==> src/rtl/bnn_pkg.sv <==
// Shared types and default geometry for the BNN stream loader and its deserialisers.
package bnn_pkg;

  typedef enum logic [1:0] {
    IDLE = 2'd0,
    LOAD = 2'd1,
    DONE = 2'd2
  } loader_state_e;

  localparam int DEF_IMG_DIM     = 28;
  localparam int DEF_KERNEL      = 3;
  localparam int DEF_NUM_FILTERS = 8;

  localparam int P_TOT = DEF_IMG_DIM * DEF_IMG_DIM;
  localparam int W_TOT = DEF_NUM_FILTERS * DEF_KERNEL * DEF_KERNEL;

endpackage

==> src/rtl/bnn_stream_deser.sv <==
// One-stream deserialiser: packs LANES bits per beat into a TOTAL-bit image.
// With LOADER_PARITY_EN defined, one extra beat carries the even-parity bit in lane 0.
module bnn_stream_deser #(
  parameter int TOTAL = 784,
  parameter int LANES = 1
) (
  input  logic             clk,
  input  logic             rst,
  input  logic             clear,
  input  logic             beat,
  input  logic [LANES-1:0] d_in,
  output logic [TOTAL-1:0] data,
  output logic             done,
  output logic             parity_err
);

  localparam int CW = $clog2(TOTAL + 1);
  localparam int IW = (TOTAL > 1) ? $clog2(TOTAL) : 1;

  logic [TOTAL-1:0] data_q, data_d;
  logic [CW-1:0]    cnt_q, cnt_d;
  logic             done_q, done_d;
  logic [IW-1:0]    idx;
  int               base;

`ifdef LOADER_PARITY_EN
  logic perr_q, perr_d;
`endif

  always_comb begin
    data_d = data_q;
    cnt_d  = cnt_q;
    done_d = done_q;
    idx    = '0;
    base   = int'(cnt_q);
`ifdef LOADER_PARITY_EN
    perr_d = perr_q;
`endif
    if (clear) begin
      data_d = '0;
      cnt_d  = '0;
      done_d = 1'b0;
`ifdef LOADER_PARITY_EN
      perr_d = 1'b0;
`endif
    end else if (beat && !done_q) begin
      if (base < TOTAL) begin
        // Lanes past the end of the image fall off; the counter saturates at TOTAL.
        for (int i = 0; i < LANES; i++) begin
          if (base + i < TOTAL) begin
            idx         = IW'(base + i);
            data_d[idx] = d_in[i];
          end
        end
        if (base + LANES >= TOTAL) begin
          cnt_d = CW'(TOTAL);
`ifndef LOADER_PARITY_EN
          done_d = 1'b1;
`endif
        end else begin
          cnt_d = CW'(base + LANES);
        end
      end
`ifdef LOADER_PARITY_EN
      else begin
        done_d = 1'b1;
        if (d_in[0] != ^data_q) perr_d = 1'b1;
      end
`endif
    end
  end

  always_ff @(posedge clk) begin
    if (rst) begin
      data_q <= '0;
      cnt_q  <= '0;
      done_q <= 1'b0;
`ifdef LOADER_PARITY_EN
      perr_q <= 1'b0;
`endif
    end else begin
      data_q <= data_d;
      cnt_q  <= cnt_d;
      done_q <= done_d;
`ifdef LOADER_PARITY_EN
      perr_q <= perr_d;
`endif
    end
  end

  assign data = data_q;
  assign done = done_q;
`ifdef LOADER_PARITY_EN
  assign parity_err = perr_q;
`else
  assign parity_err = 1'b0;
`endif

endmodule

==> src/rtl/bnn_stream_loader.sv <==
// Loads the pixel image and layer-1 weights from two serial streams behind a start handshake.
// Optional parity beat per stream enabled by defining LOADER_PARITY_EN.
module bnn_stream_loader
  import bnn_pkg::*;
#(
  parameter int IMG_DIM     = DEF_IMG_DIM,
  parameter int KERNEL      = DEF_KERNEL,
  parameter int NUM_FILTERS = DEF_NUM_FILTERS,
  parameter int LANES       = 1
) (
  input  logic                                clk,
  input  logic                                rst,
  input  logic                                start,
  input  logic                                valid,
  input  logic [LANES-1:0]                    d_in_p,
  input  logic [LANES-1:0]                    d_in_w,
  output logic                                ready,
  output logic [IMG_DIM*IMG_DIM-1:0]          pixels,
  output logic [NUM_FILTERS*KERNEL*KERNEL-1:0] weights,
  output logic                                pix_done,
  output logic                                wgt_done,
  output logic                                load_done,
  output logic                                parity_err
);

  localparam int PIX_BITS = IMG_DIM * IMG_DIM;
  localparam int WGT_BITS = NUM_FILTERS * KERNEL * KERNEL;

  loader_state_e state_q, state_d;
  logic          clear, beat;
  logic          pix_perr, wgt_perr;

  // start always wins: it clears both streams and drops any beat presented with it.
  always_comb begin
    state_d = state_q;
    clear   = start;
    beat    = valid && (state_q == LOAD) && !start;
    ready   = (state_q == LOAD);
    case (state_q)
      IDLE:    if (start) state_d = LOAD;
      LOAD:    if (!start && pix_done && wgt_done) state_d = DONE;
      DONE:    if (start) state_d = LOAD;
      default: state_d = IDLE;
    endcase
  end

  always_ff @(posedge clk) begin
    if (rst) state_q <= IDLE;
    else     state_q <= state_d;
  end

  bnn_stream_deser #(.TOTAL(PIX_BITS), .LANES(LANES)) u_pix (
    .clk        (clk),
    .rst        (rst),
    .clear      (clear),
    .beat       (beat),
    .d_in       (d_in_p),
    .data       (pixels),
    .done       (pix_done),
    .parity_err (pix_perr)
  );

  bnn_stream_deser #(.TOTAL(WGT_BITS), .LANES(LANES)) u_wgt (
    .clk        (clk),
    .rst        (rst),
    .clear      (clear),
    .beat       (beat),
    .d_in       (d_in_w),
    .data       (weights),
    .done       (wgt_done),
    .parity_err (wgt_perr)
  );

  assign load_done  = pix_done & wgt_done;
  assign parity_err = pix_perr | wgt_perr;

endmodule

==> config.mk <==
export PLATFORM = asap7
export DESIGN_NAME = bnn_stream_loader
export DESIGN_NICKNAME = d
export VERILOG_FILES = /design/src/rtl/bnn_pkg.sv /design/src/rtl/bnn_stream_deser.sv /design/src/rtl/bnn_stream_loader.sv
export SDC_FILE = /design/constraint.sdc
export NUM_CORES = 2
export LEC_CHECK = 0
export BUFFER_PORTS_ARGS = -buffer_cell BUFx2_ASAP7_75t_R
export CAP_MARGIN = 20
export CORE_MARGIN = 1.2
export CORE_UTILIZATION = 39
export CORNER = TC
export CTS_BUF_LIST = BUFx2_ASAP7_75t_R BUFx4_ASAP7_75t_R BUFx8_ASAP7_75t_R
export CTS_CLUSTER_DIAMETER = 20
export DETAILED_ROUTE_END_ITERATION = 10
export SETUP_SLACK_MARGIN = 30.0
export SYNTH_ARGS = -nofsm -noshare
export SYNTH_HDL_FRONTEND = slang
export SYNTH_SLANG_ARGS = --single-unit
==> constraint.sdc <==
# times in ps, capacitances in fF
create_clock -name clk -period 620 [get_ports clk]
set_input_delay 93 -clock clk [delete_from_list [all_inputs] [get_ports clk]]
set_output_delay 93 -clock clk [all_outputs]
set_load 2 [all_outputs]
==> metrics.txt <==
status finished, violations left; failing checks slew limit; syn avg cell area 0.119 µm²; Fillers 7794; Synthesized Nets 5075; largest family of logic cells by synthesized area simple AND/OR/NAND/NOR gates; static leakage 683 nW; most common cell after layout, fill and taps aside BUFx2; M4 GRT Util 3.65%; die area 0.00174 mm²; Final Cycle Share 70.6%; Final Hold Vio Count 0; ANT nets after route 0; antenna cell count 0; Post-DP Area 647 µm²; M2 Use GR 27.2%; Slew @ Worst Pin 338 ps; grt peak-use layer M2; unrepaired setup endpoints after global routing false; XOR/XNOR Fraction of Synth Area 0.0797%; Adder-Cell Fraction of Synth Area 0%; Max-slew headroom -5.57%; Post-Syn Instances 5069; Die X 41.7 µm; Design Area, Final 677 µm²; largest net degree at the start of global routing 160; Crit Path Max Fanout 34; Worst setup EP type register; worst r2r src u_pix.done; Yosys Warn Count 1; Die Span Y 41.7 µm; Avg WL per Cell 2.94 µm; Compound-Gate Fraction of Synth Area 18.0%; # DRC 0; Post-CTS Setup Bufs 0; Critical Path Sink u_pix.data[10]; H-tree depth 3; power per cell area 4710 mW/mm²; number of global-route vias before repair 39.4k; Detail Placement HPWL 12100 µm; Syn-to-layout area delta 12.1%; Num Clock Sinks 877; CTS clock-pin slew for the worst setup and hold paths 16 ps; Nets 5604; Port-buffer cells 865; clk buf depth 3; Remaining Overflow, GRT 0; sequential share of the synthesized area 42.4%; # rows 145; most frequent cells in the layout 898 x BUFx2, 879 x INVx1, 877 x DFFHQNx1; wire length of the first global-routing pass 25400 µm; Worst Path Class, Setup register to register; Hold WS 35.6 ps; starting density of the core 39.3%; GRT Total Usage 11.6%; vias 47.2k; Layout Skew 7.87 ps; worst skew pair latency 102 ps; PostCTS Resize Cnt 0; FF+latch count, synth 877; r2r endpoint u_pix.data[10]; Tightest Hold Check Type input port to register; max_cap viols 0; data arrival time of the critical path 533 ps; Worst R2R Path Depth 7; via/cell ratio 7.81; CTS tree built; initial drt markers 1191; core area 0.00154 mm²; Worst Setup SP u_pix.done; Final setup viols 0; IO Pins 867; Req. time, crit path 715 ps; GR Util M3 23.1%; CTS buffer count 106; fin crit period 438 ps; hold_buf cts 0; DR pass1 iterations 4; TNS Setup 0 ps; Simple-Gate Fraction of Synth Area 26.0%; Worst setup SP type register; clock root buffer BUFx8; Netlist Area Pre-Place 604 µm²; max frequency 2280 MHz; fin. max-slew vios 30; final WL 17800 µm; GPL Wtd Cong 0.567; Max IR drop VDD 1890 µV; reg-to-reg slack, setup 182 ps; post-synthesis cell type count 27; layout cell share with drive strength beyond 1 22.9%
[cell usage after synthesis]
| cell type | number | share of area [%] |
|---|---|---|
| BUFx4f | 5 | 0.097 |
| OR3x1 | 821 | 12 |
| AND3x1 | 783 | 11 |
| INVx2 | 1 | 0.0097 |
| OA211x2 | 90 | 1.7 |
| DFFHQNx1 | 877 | 42 |
| NOR2x1 | 93 | 1.3 |
| BUFx6f | 3 | 0.072 |
| AND5x1 | 1 | 0.019 |
| NAND2x1 | 39 | 0.57 |
| OAI21x1 | 772 | 15 |
| INVx1 | 879 | 6.4 |
| AND4x1 | 1 | 0.017 |
| AO21x2 | 4 | 0.068 |
| OR4x1 | 15 | 0.25 |
| TIELOx1 | 1 | 0.0072 |
| NOR3x1 | 1 | 0.027 |
| XNOR2x2 | 3 | 0.080 |
| AO21x1 | 81 | 1.2 |
| BUFx2 | 452 | 5.5 |
| AND2x2 | 9 | 0.13 |
| BUFx3 | 106 | 1.5 |
| OA21x2 | 5 | 0.085 |
| OR5x1 | 8 | 0.15 |
| OR2x2 | 16 | 0.23 |
| AOI21x1 | 2 | 0.039 |
| INVx3 | 1 | 0.012 |
[logic make-up after synthesis]
family	Yosys count
buf+inv	1447
compound gates	954
other cells	1
flops	877
xor+xnor	3
simple gates	1787
[layout make-up]
type / count / area, µm² / share of cell area (%)
well taps: 363 / 10.6 / 1.56
inverters: 881 / 38.6 / 5.70
flip-flops and latches: 877 / 256 / 37.8
clock buffers: 171 / 26.4 / 3.91
tie cells: 1 / 0.0437 / 0.00646
repair buffers: 987 / 77.6 / 11.5
multi-input cells: 2744 / 266 / 39.3
clock inverters: 14 / 1.72 / 0.254
[metrics by stage]
step	utilization [%]	worst slack [ps]	total power, mW	std cells
finish	44.0	182	3.19	6038
floorplan	-	275	1.80	5069
global route	44.0	161	3.26	6038
global placement	42.1	139	1.81	5850
CTS	44.0	179	3.19	6035
detailed placement	42.1	135	1.81	5850
[critical path, stage by stage (launching register included)]
cell,delay (ps)
DFFHQNx1,75
INVx3,12
OR5x1,47
BUFx3,48
OR3x1,93
BUFx6f,52
OA211x2,49
AO21x1,25
[metal layers]
metal  up-vias  wire (µm)
M1       17600          -
M2       25900       6800
M3        3046       8500
M4         673       1820
M5           2        635
M6           2          0
M7           -          2
[worst min path at each step]
stage	start	to	slack, ps	depth (start not counted)
final	rst	state_q[0]	36	3
after detailed placement	u_pix.data[34]	u_pix.data[34]	65	2
after CTS	rst	state_q[0]	21	3
after global routing	rst	state_q[0]	25	3
after global placement	u_pix.data[52]	u_pix.data[52]	65	2
after floorplan	u_pix.done	u_pix.done	61	1
[registers in the layout, summed over array words and instances, names as in the netlist]
signal / flops
u_wgt.data: 72
u_pix.cnt_q: 10
u_pix.data: 784
u_wgt.cnt_q: 7
u_pix.done: 1
state_q: 2
u_wgt.done: 1
[power by group]
part / internal [mW] / switching [mW] / total (mW) / leakage [nW]
logic: 0.00993 / 0.0619 / 0.0723 / 455
registers: 1.68 / 0.000498 / 1.68 / 192
clock network: 0.805 / 0.628 / 1.43 / 36.3
total: 2.50 / 0.690 / 3.19 / 683
No activity file was read; power rests on OpenSTA's default activity.
